--- src/rtl/fft_result_streamer.sv ---
// Snapshots the 8 complex FFT bins on i_fft_valid and streams them byte-by-byte
// to an SPI master with an idle gap between bytes. Optional FFT_STREAM_HEADER_EN adds sync byte + checksum.
module fft_result_streamer #(
    parameter int DATA_W     = 8,
    parameter int GAP_CYCLES = 100
) (
    input  logic                 clk,
    input  logic                 rst,
    input  logic                 i_fft_valid,
    input  logic [16*DATA_W-1:0] i_bins,
    input  logic                 i_tx_ready,
    output logic [DATA_W-1:0]    o_tx_byte,
    output logic                 o_tx_dv,
    output logic                 o_busy,
    output logic                 o_frame_done,
    output logic                 o_overrun
);

`ifdef FFT_STREAM_HEADER_EN
    localparam int NBYTES = 18;
    localparam int HDR    = 1;
`else
    localparam int NBYTES = 16;
    localparam int HDR    = 0;
`endif
    localparam int LAST   = NBYTES - 1;
    localparam int RD_W   = $clog2(NBYTES);
    localparam int GAP_W  = (GAP_CYCLES > 0) ? $clog2(GAP_CYCLES + 1) : 1;
    // Counter runs LOAD..0, so the FSM spends exactly GAP_CYCLES cycles in GAP.
    localparam logic [GAP_W-1:0] GAP_LOAD = (GAP_CYCLES > 0) ? GAP_W'(GAP_CYCLES - 1) : '0;

    typedef enum logic [1:0] {IDLE, SEND, WAIT_RDY, GAP} state_t;

    logic [DATA_W-1:0] bin_bytes [16];
    logic [DATA_W-1:0] frame_buf_reg [NBYTES];

    state_t            state_reg, state_next;
    logic [4:0]        idx_reg, idx_next;
    logic [GAP_W-1:0]  gap_reg, gap_next;
    logic              skip_reg, skip_next;
    logic [DATA_W-1:0] tx_byte_reg, tx_byte_next;
    logic              tx_dv_reg, tx_dv_next;
    logic              busy_reg, busy_next;
    logic              done_reg, done_next;
    logic              overrun_reg, overrun_next;
    logic              capture;
    logic              advance;
    logic [RD_W-1:0]   rd_idx;
    logic              last_byte;

    generate
        for (genvar gi = 0; gi < 16; gi++) begin : g_unpack
            assign bin_bytes[gi] = i_bins[gi*DATA_W +: DATA_W];
        end
    endgenerate

    assign rd_idx    = idx_reg[RD_W-1:0];
    assign last_byte = (idx_reg == 5'(LAST));

`ifdef FFT_STREAM_HEADER_EN
    logic [DATA_W-1:0] bin_sum;

    always_comb begin
        bin_sum = '0;
        for (int i = 0; i < 16; i++) begin
            bin_sum = bin_sum + bin_bytes[i];
        end
    end
`endif

    // Frame buffer has no reset: its contents only matter after a capture.
    always_ff @(posedge clk) begin
        if (capture) begin
            for (int i = 0; i < 16; i++) begin
                frame_buf_reg[i + HDR] <= bin_bytes[i];
            end
`ifdef FFT_STREAM_HEADER_EN
            frame_buf_reg[0]          <= DATA_W'(8'hA5);
            frame_buf_reg[NBYTES - 1] <= bin_sum;
`endif
        end
    end

    always_ff @(posedge clk) begin
        if (rst) begin
            state_reg   <= IDLE;
            idx_reg     <= '0;
            gap_reg     <= '0;
            skip_reg    <= 1'b0;
            tx_byte_reg <= '0;
            tx_dv_reg   <= 1'b0;
            busy_reg    <= 1'b0;
            done_reg    <= 1'b0;
            overrun_reg <= 1'b0;
        end else begin
            state_reg   <= state_next;
            idx_reg     <= idx_next;
            gap_reg     <= gap_next;
            skip_reg    <= skip_next;
            tx_byte_reg <= tx_byte_next;
            tx_dv_reg   <= tx_dv_next;
            busy_reg    <= busy_next;
            done_reg    <= done_next;
            overrun_reg <= overrun_next;
        end
    end

    always_comb begin
        state_next   = state_reg;
        idx_next     = idx_reg;
        gap_next     = gap_reg;
        skip_next    = skip_reg;
        tx_byte_next = tx_byte_reg;
        tx_dv_next   = 1'b0;
        busy_next    = busy_reg;
        done_next    = 1'b0;
        overrun_next = i_fft_valid && (state_reg != IDLE);
        capture      = 1'b0;
        advance      = 1'b0;

        case (state_reg)
            IDLE: begin
                if (i_fft_valid) begin
                    capture    = 1'b1;
                    idx_next   = '0;
                    busy_next  = 1'b1;
                    state_next = SEND;
                end
            end
            SEND: begin
                if (i_tx_ready) begin
                    tx_byte_next = frame_buf_reg[rd_idx];
                    tx_dv_next   = 1'b1;
                    skip_next    = 1'b1;
                    state_next   = WAIT_RDY;
                end
            end
            WAIT_RDY: begin
                // The master deasserts ready one cycle late, so ignore it right after the strobe.
                if (skip_reg) begin
                    skip_next = 1'b0;
                end else if (i_tx_ready) begin
                    if (GAP_CYCLES > 0) begin
                        gap_next   = GAP_LOAD;
                        state_next = GAP;
                    end else begin
                        advance = 1'b1;
                    end
                end
            end
            GAP: begin
                if (gap_reg == '0) begin
                    advance = 1'b1;
                end else begin
                    gap_next = gap_reg - GAP_W'(1);
                end
            end
            default: state_next = IDLE;
        endcase

        if (advance) begin
            if (last_byte) begin
                done_next  = 1'b1;
                busy_next  = 1'b0;
                state_next = IDLE;
            end else begin
                idx_next   = idx_reg + 5'd1;
                state_next = SEND;
            end
        end
    end

    assign o_tx_byte    = tx_byte_reg;
    assign o_tx_dv      = tx_dv_reg;
    assign o_busy       = busy_reg;
    assign o_frame_done = done_reg;
    assign o_overrun    = overrun_reg;

endmodule

--- config.mk ---
export PLATFORM = ihp-sg13g2
export DESIGN_NAME = fft_result_streamer
export DESIGN_NICKNAME = d
export VERILOG_FILES = /design/src/rtl/fft_result_streamer.sv
export SDC_FILE = /design/constraint.sdc
export NUM_CORES = 1
export LEC_CHECK = 0
export ABC_AREA = 1
export BUFFER_PORTS_ARGS = -buffer_cell sg13g2_buf_2
export CORE_MARGIN = 20
export CORE_UTILIZATION = 50
export CTS_BUF_LIST = sg13g2_buf_8 sg13g2_buf_16
export DETAILED_ROUTE_END_ITERATION = 10
export PLACE_DENSITY = 0.73
export SYNTH_ARGS = -nofsm -noshare
export SYNTH_HDL_FRONTEND = slang
export SYNTH_SLANG_ARGS = --single-unit
--- constraint.sdc ---
create_clock -name clk -period 2.25 [get_ports clk]
set_input_delay 0.1125 -clock clk [delete_from_list [all_inputs] [get_ports clk]]
set_output_delay 0.1125 -clock clk [all_outputs]
set_load 0.05 [all_outputs]
## After elaboration in Yosys (flattened, before gate mapping)

Memories as Yosys holds them, arrays and structs flattened. A register that Yosys moved wholly into a read port is not among the register bits.
Index checks and enable logic that the tools add are counted.

| cells by class | value |
|---|---|
| equality and inequality tests | 12 |
| add/sub/neg operators | 2 |
| reduce and logical (&&, ||, !) cells | 13 |
| multiplexer cells | 29 |
| bitwise logic cells | 2 |

Operator list:

| cell | count |
|---|---|
| $mux W7 | 3 |
| $mux W5 | 4 |
| $mux W1 | 14 |
| $pmux W7 S2 | 1 |
| $ne A3 B3 Y1 const B | 4 |
| $mux W2 | 5 |
| $ne A2 B2 Y1 const B | 4 |
| $logic_not A7 Y1 | 1 |
| $sub A7 B1 Y7 const B | 1 |
| $pmux W2 S3 | 1 |
| $reduce_bool A2 Y1 | 3 |
| $add A5 B1 Y5 const B | 1 |
| $eq A5 B4 Y1 const B | 1 |
| $reduce_and A5 Y1 | 1 |
| $eq A2 B2 Y1 const B | 2 |
| $reduce_and A2 Y1 | 2 |
| $reduce_and A4 Y1 | 1 |
| $reduce_bool A4 Y1 | 1 |
| $reduce_or A2 Y1 | 2 |
| $eq A2 B1 Y1 const B | 1 |
| $logic_not A2 Y1 | 1 |
| $not A1 Y1 | 2 |
| $pmux W1 S2 | 1 |
| $logic_and A1 B1 Y1 | 1 |

| storage, ports and cells | value |
|---|---|
| memories | 1 |
| output and inout port bits | 12 |
| bits in registers | 19 |
| RAM bits | 128 |
| word-level logic and storage cells | 67 |
| input bits | 132 |

Memories:

| name | depth | bits a word | rd ports | clocked after memory_dff | wr ports | line | text |
|---|---|---|---|---|---|---|---|
| frame_buf_reg | 16 | 8 | 1 | 1 | 16 | 35 | `logic [DATA_W-1:0] frame_buf_reg [NBYTES];` |

## Longest topological paths before layout

Gate-level depths: netlist (run 1).

| depth | value |
|---|---|
| depth in word-level cells | 5 |
| gate-level depth with buffers | 11 |
| mapped depth without buffers | 10 |

## Least setup slack after synthesis (run 1)

Ideal clock, no wire load.

| timing path | value |
|---|---|
| kind | flip-flop to flip-flop |
| from | reg idx_reg[1] |
| to | reg tx_byte_reg[1], in the netlist o_tx_byte[1], read port of frame_buf_reg |
| required time | 2128 ps |
| period minus slack after synthesis | 1043 ps |
| data arrival time | 921 ps |
| path buffers | 3 |
| library setup time | 122 ps |
| stages on the path, launching flop included | 11 |
| setup slack | 1207 ps |
| cell sequence | dfrbpq_1 -> buf_8 -> inv_1 -> nor2_2 -> buf_2 -> buf_2 -> nand2_1 -> nand3_1 -> nand3_1 -> nand3_1 -> nor2b_1 |

RTL lines:

| what | line | text |
|---|---|---|
| start: declaration | 38 | `logic [4:0] idx_reg, idx_next;` |
| start signal: assignment | 97 | `idx_reg <= idx_next;` |
| end: declaration | 41 | `logic [DATA_W-1:0] tx_byte_reg, tx_byte_next;` |

==> results.cfg, run 1 <==
[clock_tree]
cts_buffer_depth = 3
clock_sinks = 155
insertion_delay_ns = 0.37
htreeDepth = 5
root_buffer = buf_8
cts_buffers = 49
cts_resized = 0
cts.clk_slew.worst_paths_ns = 0.03
cts_tree = built

[detailed_routing]
drtIter0Drc = 383
firstDrtPassIters = 4
vias = 6460
viasPerCell = 5.26
drc_errors = 0
wl_per_cell_um = 26.3
ant_nets = 0
routed_wl_mm = 32.3

[worst_hold_path]
hold_class = in2reg
hold_start = i_tx_ready
holdPathStages = 4
hold_end = gap_reg[6]

[timing]
tightest_slew_ns = 0.239
drv_fanout = 1
hold_viol = 0
finClkSkew_ns = 0.00452
post-route-period-util_pct = 69.3
max_freq_ghz = 0.642
rsz0062_at_grt = false
setup_tns_ns = 0
slew_headroom_pct = 90.5
setup_violations = 0
min_period_ns = 1.56
final-max-slew-violation-count = 0

[global_route]
first_global_vias = 6841
gr-total-overflow = 0
grt_pass1_wl_mm = 48.7
track_usage_pct = 10.5
grt_max_degree = 17
antenna_found_initial = 0

[placement]
place_inst = 1044
place_congestion = 0.545
place_hpwl_mm = 23.1
portBuffers = 143

[logic_synthesis]
syn_avg_cell_area_um2 = 18.3
synth_flop_cell = dfrbpq_1
synth.top_cells.by_count = dfrbpq_1 (155), mux2_1 (96), a21oi_1 (88)
synth_area_leaders = dfrbpq_1 (57%), mux2_1 (13%), a21oi_1 (6.0%)
netlist.area_leader.share_pct = 57.2
synth_top_area_cell = dfrbpq_1
yosysWarnings = 1
synth.most_common_cell = dfrbpq_1
synthCells = 727
ys_seq_area_share_pct = 57.2
syn_area_um2 = 13300
synth_cell_types = 28
ys_ff_latch = 155

[floorplanning]
die_w_um = 203
row_count = 42
die-area_um2 = 41200
initial_core_util_pct = 51.4
io_pins = 144
coreArea_um2 = 25800
tap_cells = 0
dieHeight_um = 203

[power]
power_frac_seq_pct = 52.6
powerDensity_nw_per_um2 = 570
intPower_mw = 8.64
p_leak_nw = 579
swShare_pct = 22.0
pwr-share-clk_pct = 27.6
p_sw_mw = 2.44
combPwrFrac_pct = 19.8
max-vdd-ir-drop_mv = 6.58

[worst_setup_path]
critical_path_class = reg2reg
critPathArrivalTime_ns = 1.80
r2r-start = idx_reg[1]
end_kind = register
critPathLaunchType = register
r2r_slack_ns = 0.69
worstPathMaxFanout = 8
required_ns = 2.50
reg2reg_depth = 10
r2r_end = o_tx_byte[4]

[status]
status = complete, but fails checks
violations = max-fanout violations

[layout]
diodes = 0
stdcell_count = 1228
largest_register_ffs = 128
nNetsFinal = 1357
multiInputGateArea_um2 = 4980
regArea_um2 = 7590
n_fill_cell = 1032
area_growth_pct = 46.6
layout-drive-gt1-share_pct = 17.4

[job]
drv_cap = 0
worst max path at each step:
stage	startpoint	endpoint	cells past startpoint
after floorplan	idx_reg[1]	o_tx_byte[1]	10
after global placement	idx_reg[1]	o_tx_byte[6]	10
after detailed placement	idx_reg[1]	o_tx_byte[4]	10
after CTS	idx_reg[1]	o_tx_byte[4]	10
after global routing	idx_reg[1]	o_tx_byte[1]	10
final	idx_reg[1]	o_tx_byte[4]	10
final cells by class:
class | instances | share of cell area (%)
Multi-Input combinational cell | 469 | 25.6
Clock inverter | 5 | 0.140
Tie cell | 155 | 5.78
Sequential cell | 155 | 39.0
Inverter | 58 | 1.68
Timing Repair Buffer | 337 | 20.0
Clock buffer | 49 | 7.73
timing repair:
item | CTS | global route
hold buffers | 130 | 0
setup buffers | 0 | 0
endpoints found under the hold margin | 131 | 0
logic make-up after synthesis:
logic type             count (synthesis)  share of synthesized area [%]
AO/OA/AOI/OAI                        126                           8.83
XOR/XNOR                               2                          0.219
buffers and inverters                102                           5.16
flip-flops                           155                           57.2
multiplexers                          96                           13.1
other                                  1                         0.0547
AND/OR/NAND/NOR                      245                           15.4
power groups by stage:
stage,clock (mW),combinational (mW),sequential [mW]
after floorplan,0,1.49,5.69
after global placement,0,1.97,5.86
after detailed placement,0,2.01,5.88
after CTS,3.08,2.16,5.85
after global routing,3.22,2.40,5.94
final,3.06,2.20,5.83
placed cells by master (no fill, tap or decap), drive strengths merged:
master and instances:
a21oi 92, and2 4, and3 1, nand3 74, buf 256, dlygate4sd3 130
inv 63, nand2b 27, a22oi 1, a221oi 1, tiehi 155, nor2b 5
nand3b 2, nand4 1, nor3 2, dfrbpq 155, nor2 46, mux2 96
nand2 83, xnor2 2, o21ai 32
critical path, cell delays in order, from the launching register on:
cell and delay, ns:
dfrbpq_1 0.23, buf_1 0.16, inv_1 0.13, nor2_2 0.14
buf_1 0.21, buf_1 0.20, a21oi_1 0.09, nand3_1 0.06
nand3_1 0.07, nand3_1 0.06, nor2b_1 0.09
layer usage:
metal   global-route usage, %  vias to the layer above  routed length [µm]
Metal1                      -                     3418                   -
Metal2                   27.4                     2898               17600
Metal3                   15.7                      144               13500
Metal4                  0.192                        0                1140
Metal5                      0                        -                   0
through the flow:
step | power [mW] | hold slack [ns] | cell area, µm² | utilization, % | setup WS, ns
CTS | 11.1 | 0.0466 | 19500 | 75.3 | 0.711
global route | 11.6 | 0.0476 | 19500 | 75.3 | 0.514
global placement | 7.83 | 0.270 | 15800 | 61.2 | 0.790
finish | 11.1 | 0.0649 | 19500 | 75.3 | 0.692
detailed placement | 7.88 | 0.274 | 15800 | 61.2 | 0.718
floorplan | 7.17 | 0.214 | 14400 | - | 1.21
(Power assumes the default switching activity.)
==> run 2, diff against run 1 <==
Settings changed: PLACE_DENSITY 0.73 to 0.76.
Clock period 2.25 ns to 1.26 ns, I/O delays scaled along.
==> results.cfg, run 2 (synthesis results as in run 1) <==
[detailed_routing]
ant_nets = 0
wl_per_cell_um = 26.0
firstDrtPassIters = 5
drc_errors = 0
routed_wl_mm = 32.8
viasPerCell = 5.31
vias = 6687
drtIter0Drc = 295
dr_wl_metal3_mm = 13.5
metal2_length_mm = 17.9
metal4_length_mm = 1.36

[global_route]
grt_max_degree = 17
track_usage_pct = 10.6
first_global_vias = 6960
antenna_found_initial = 0
grt_pass1_wl_mm = 49.3
gr-total-overflow = 0

[layout]
layout-drive-gt1-share_pct = 19.3
final_common_cell = buf_2
nNetsFinal = 1388
largest_register_ffs = 128
stdcell_count = 1259
diodes = 0
area_growth_pct = 49.4
layout_common_cells = buf_2 (160), tiehi (155), dfrbpq_1 (152), dlygate4sd3_1 (131), mux2_1 (96)

[job]
drv_cap = 0

[worst_setup_path]
worstPathMaxFanout = 5
end_kind = register
critPathArrivalTime_ns = 1.45
critPathLaunchType = register
required_ns = 1.51
critical_path_class = reg2reg

[timing]
tightest_slew_ns = 0.215
post-route-period-util_pct = 95.6
max_freq_ghz = 0.831
final-max-slew-violation-count = 0
slew_headroom_pct = 91.4
finClkSkew_ns = 0.00763
min_period_ns = 1.20
rsz0062_at_grt = true
setup_violations = 0
drv_fanout = 1
setup_ws_ns = 0.0560
hold_viol = 0

[clock_tree]
cts_buffers = 49
root_buffer = buf_8
cts.clk_slew.worst_paths_ns = 0.03
cts_buffer_depth = 3
cts_tree = built
htreeDepth = 5
insertion_delay_ns = 0.38
clock_sinks = 155

[power]
pwr-share-clk_pct = 27.4
p_sw_mw = 4.37
max-vdd-ir-drop_mv = 18.3
intPower_mw = 15.6
swShare_pct = 21.9
p_leak_nw = 561
powerDensity_nw_per_um2 = 1010
combPwrFrac_pct = 20.5
power_frac_seq_pct = 52.0

[worst_hold_path]
hold_class = in2reg

[floorplanning]
die_w_um = 203
tap_cells = 0
dieHeight_um = 203
die-area_um2 = 41200
coreArea_um2 = 25800
io_pins = 144
initial_core_util_pct = 51.4
row_count = 42

[placement]
portBuffers = 143
dp_slack_ns = 0.0239
place_inst = 1069
place_congestion = 0.552
place_hpwl_mm = 23.1

[status]
status = complete, but fails checks
violations = max-fanout violations
-- run 2: cell types whose count changed in the layout (fill, tap and decap cells not counted), sizes merged --
cell and delta:
buf +30, dlygate4sd3 +1
-- run 2: critical path, stage by stage (launching register included) --
cell and delay (ns):
dfrbpq_1 0.20, nor2_2 0.09, nand3_1 0.13, nor3_2 0.16, buf_1 0.12, nand2_1 0.06, nand2_2 0.06, nand2_2 0.09
inv_4 0.05, nand2_1 0.05, a21oi_1 0.08
-- run 2: layer usage --
layer / up-vias / track usage (%) / share of wire (%)
Metal1: 3487 / - / -
Metal2: 3020 / 27.2 / 55
Metal3: 180 / 15.8 / 41
Metal4: 0 / 0.735 / 4.1
Metal5: - / 0 / 0
-- run 2: stage by stage --
stage	power [mW]	TNS, ns	util (%)	instance area, µm²	hold slack [ns]
5_1_grt	20.7	-0.133	76.7	19800	0.209
3_5_place_dp	14.1	0	62.2	16100	0.240
3_3_place_gp	14.0	0	62.2	16100	0.235
2_1_floorplan	12.8	0	-	14400	0.165
6_report	19.9	0	76.7	19800	0.217
4_1_cts	19.9	0	76.4	19700	0.198
-- run 2: cell type report --
class / instances / area, µm²
tie: 155 / 1120
clock buffer: 49 / 1500
inverter: 58 / 328
clock inverter: 5 / 27.2
sequential: 155 / 7600
timing repair buffer: 368 / 4250
fill: 1025 / 6010
multi-input combinational: 469 / 4980
-- run 2: power by group through the flow --
stage          Combinational (mW)  Clock [mW]  Sequential (mW)
3_3_place_gp                 3.62           0             10.4
5_1_grt                      4.46        5.70             10.6
4_1_cts                      4.00        5.48             10.4
3_5_place_dp                 3.70           0             10.4
2_1_floorplan                2.65           0             10.2
6_report                     4.10        5.47             10.4
-- run 2: timing repair --
action | CTS | global route
hold endpoints to repair | 137 | 0
endpoints found under the setup margin | 0 | 13
setup buffers | 0 | 6
hold buffers | 131 | 0
gates resized for setup | 0 | 11
-- run 2: path summary, 6_finish.rpt --
check | from | end | slack, ns | cells past startpoint
max | gap_reg[0] | gap_reg[5] | 0.06 | 10
min reg2reg | frame_buf_reg[12][6] | frame_buf_reg[12][6] | 0.29 | 2
min | rst | gap_reg[3] | 0.22 | 3
max reg2reg | gap_reg[0] | gap_reg[5] | 0.06 | 10
==> run 3, diff against run 2 <==
Settings changed: PLACE_DENSITY 0.76 to 0.82.
==> results.cfg, run 3 (synthesis results as in run 1) <==
[worst_hold_path]
hold_start = rst
hold_end = idx_reg[2]
holdPathStages = 3
hold_class = in2reg

[global_route]
first_global_vias = 6931
gr-total-overflow = 0
antenna_found_initial = 0
track_usage_pct = 11.2
grt_max_degree = 17
grt_pass1_wl_mm = 52.0

[power]
design_power_total_mw = 20.2
max-vdd-ir-drop_mv = 22.5
powerDensity_nw_per_um2 = 1020
p_leak_nw = 575

[placement]
place_inst = 1055
place_hpwl_mm = 23.6
portBuffers = 143
dp_slack_ns = 0.0702
place_congestion = 0.548

[clock_tree]
root_buffer = buf_8
clock_sinks = 155
cts_buffer_depth = 3
htreeDepth = 5
cts.clk_slew.worst_paths_ns = 0.03
cts_tree = built
cts_buffers = 49
insertion_delay_ns = 0.38

[detailed_routing]
drtIter0Drc = 462
drc_errors = 0
firstDrtPassIters = 4
routed_wl_mm = 34.9
ant_nets = 0
viasPerCell = 5.49
vias = 6810
wl_per_cell_um = 28.1

[worst_setup_path]
r2r_end = o_tx_byte[7]
r2r-start = idx_reg[1]
critPathArrivalTime_ns = 1.42
end_kind = register
required_ns = 1.50
reg2reg_depth = 11
critical_path_class = reg2reg
critPathLaunchType = register
r2r_slack_ns = 0.08
worstPathMaxFanout = 8

[layout]
layout_common_cells = buf_2 (157), tiehi (155), dfrbpq_1 (154), dlygate4sd3_1 (131), mux2_1 (96)
multiInputGateArea_um2 = 4990
diodes = 0
largest_register_ffs = 128
stdcell_count = 1240
area_growth_pct = 48.4
regArea_um2 = 7600
n_fill_cell = 983
nNetsFinal = 1369
final_common_cell = buf_2
layout-drive-gt1-share_pct = 19.2

[floorplanning]
io_pins = 144
dieHeight_um = 203
row_count = 42
die-area_um2 = 41200
die_w_um = 203
initial_core_util_pct = 51.4
tap_cells = 0
coreArea_um2 = 25800

[timing]
finClkSkew_ns = 0.00685
whs_ns = 0.244
hold_viol = 0
max_freq_ghz = 0.849
rsz0062_at_grt = true
slew_headroom_pct = 90.9
setup_violations = 0
post-route-period-util_pct = 93.5
tightest_slew_ns = 0.228
final-max-slew-violation-count = 0
drv_fanout = 1
setup_ws_ns = 0.0819
min_period_ns = 1.18

[job]
drv_cap = 0

[status]
status = complete, but fails checks
violations = max-fanout violations
==> run 3: cell types whose count changed in the layout (fill, tap and decap cells not counted), sizes merged <==
| cell | delta |
|---|---|
| buf | -19 |
==> run 3: cell type report <==
cell class / count / area share (%)
flip-flops and latches: 155 / 38.6
multi-input cells: 469 / 25.3
repair buffers: 349 / 20.9
clock buffers: 49 / 7.64
tie cells: 155 / 5.71
inverters: 58 / 1.66
clock inverters: 5 / 0.138
==> run 3: worst max-delay path by stage <==
stage,depth (start not counted),endpoint,slack (ns),start
global route,12,o_tx_byte[7],-0.001,idx_reg[1]
global placement,8,o_tx_byte[6],0.09,idx_reg[1]
detailed placement,8,o_tx_byte[5],0.07,idx_reg[1]
floorplan,10,o_tx_byte[1],0.22,idx_reg[1]
finish,11,o_tx_byte[7],0.08,idx_reg[1]
CTS,11,o_tx_byte[7],0.03,idx_reg[0]
==> run 3: timing repair <==
action / in CTS / in global routing
endpoints found under the setup margin: 0 / 17
hold endpoints to repair: 133 / 0
hold buffers: 131 / 0
resized for setup: 0 / 10
setup buffers: 0 / 0
==> run 3: through the flow <==
step	setup TNS [ns]	area, µm²	util [%]
3_5_place_dp	0	16000	61.9
6_report	0	19700	76.2
4_1_cts	0	19700	76.1
2_1_floorplan	0	14400	-
3_3_place_gp	0	16000	61.9
5_1_grt	-0.00130	19700	76.2
==> run 3: routing by layer <==
layer	vias up	track usage (%)	routed length, µm	part of all wire, %
Metal1	3437	-	-	-
Metal3	300	16.0	13900	40
Metal2	3070	30.3	18900	54
Metal5	-	0	19	0.054
Metal4	3	0.298	2070	5.9
==> run 3: power by group <==
group | internal, mW | total [mW] | switching, mW
registers | 9.56 | 10.4 | 0.887
clock network | 3.78 | 5.51 | 1.74
logic | 2.23 | 4.20 | 1.97
total | 15.6 | 20.2 | 4.60
==> run 3: worst max-delay path, stage by stage, from the launching register on <==
cell	delay, ns
dfrbpq_1	0.21
inv_1	0.07
nor2_2	0.11
buf_1	0.20
nand2_1	0.09
nand3_1	0.06
nand2_1	0.05
nand2_1	0.05
nand2_1	0.05
nand2_1	0.04
nor2_1	0.05
nor2_1	0.08
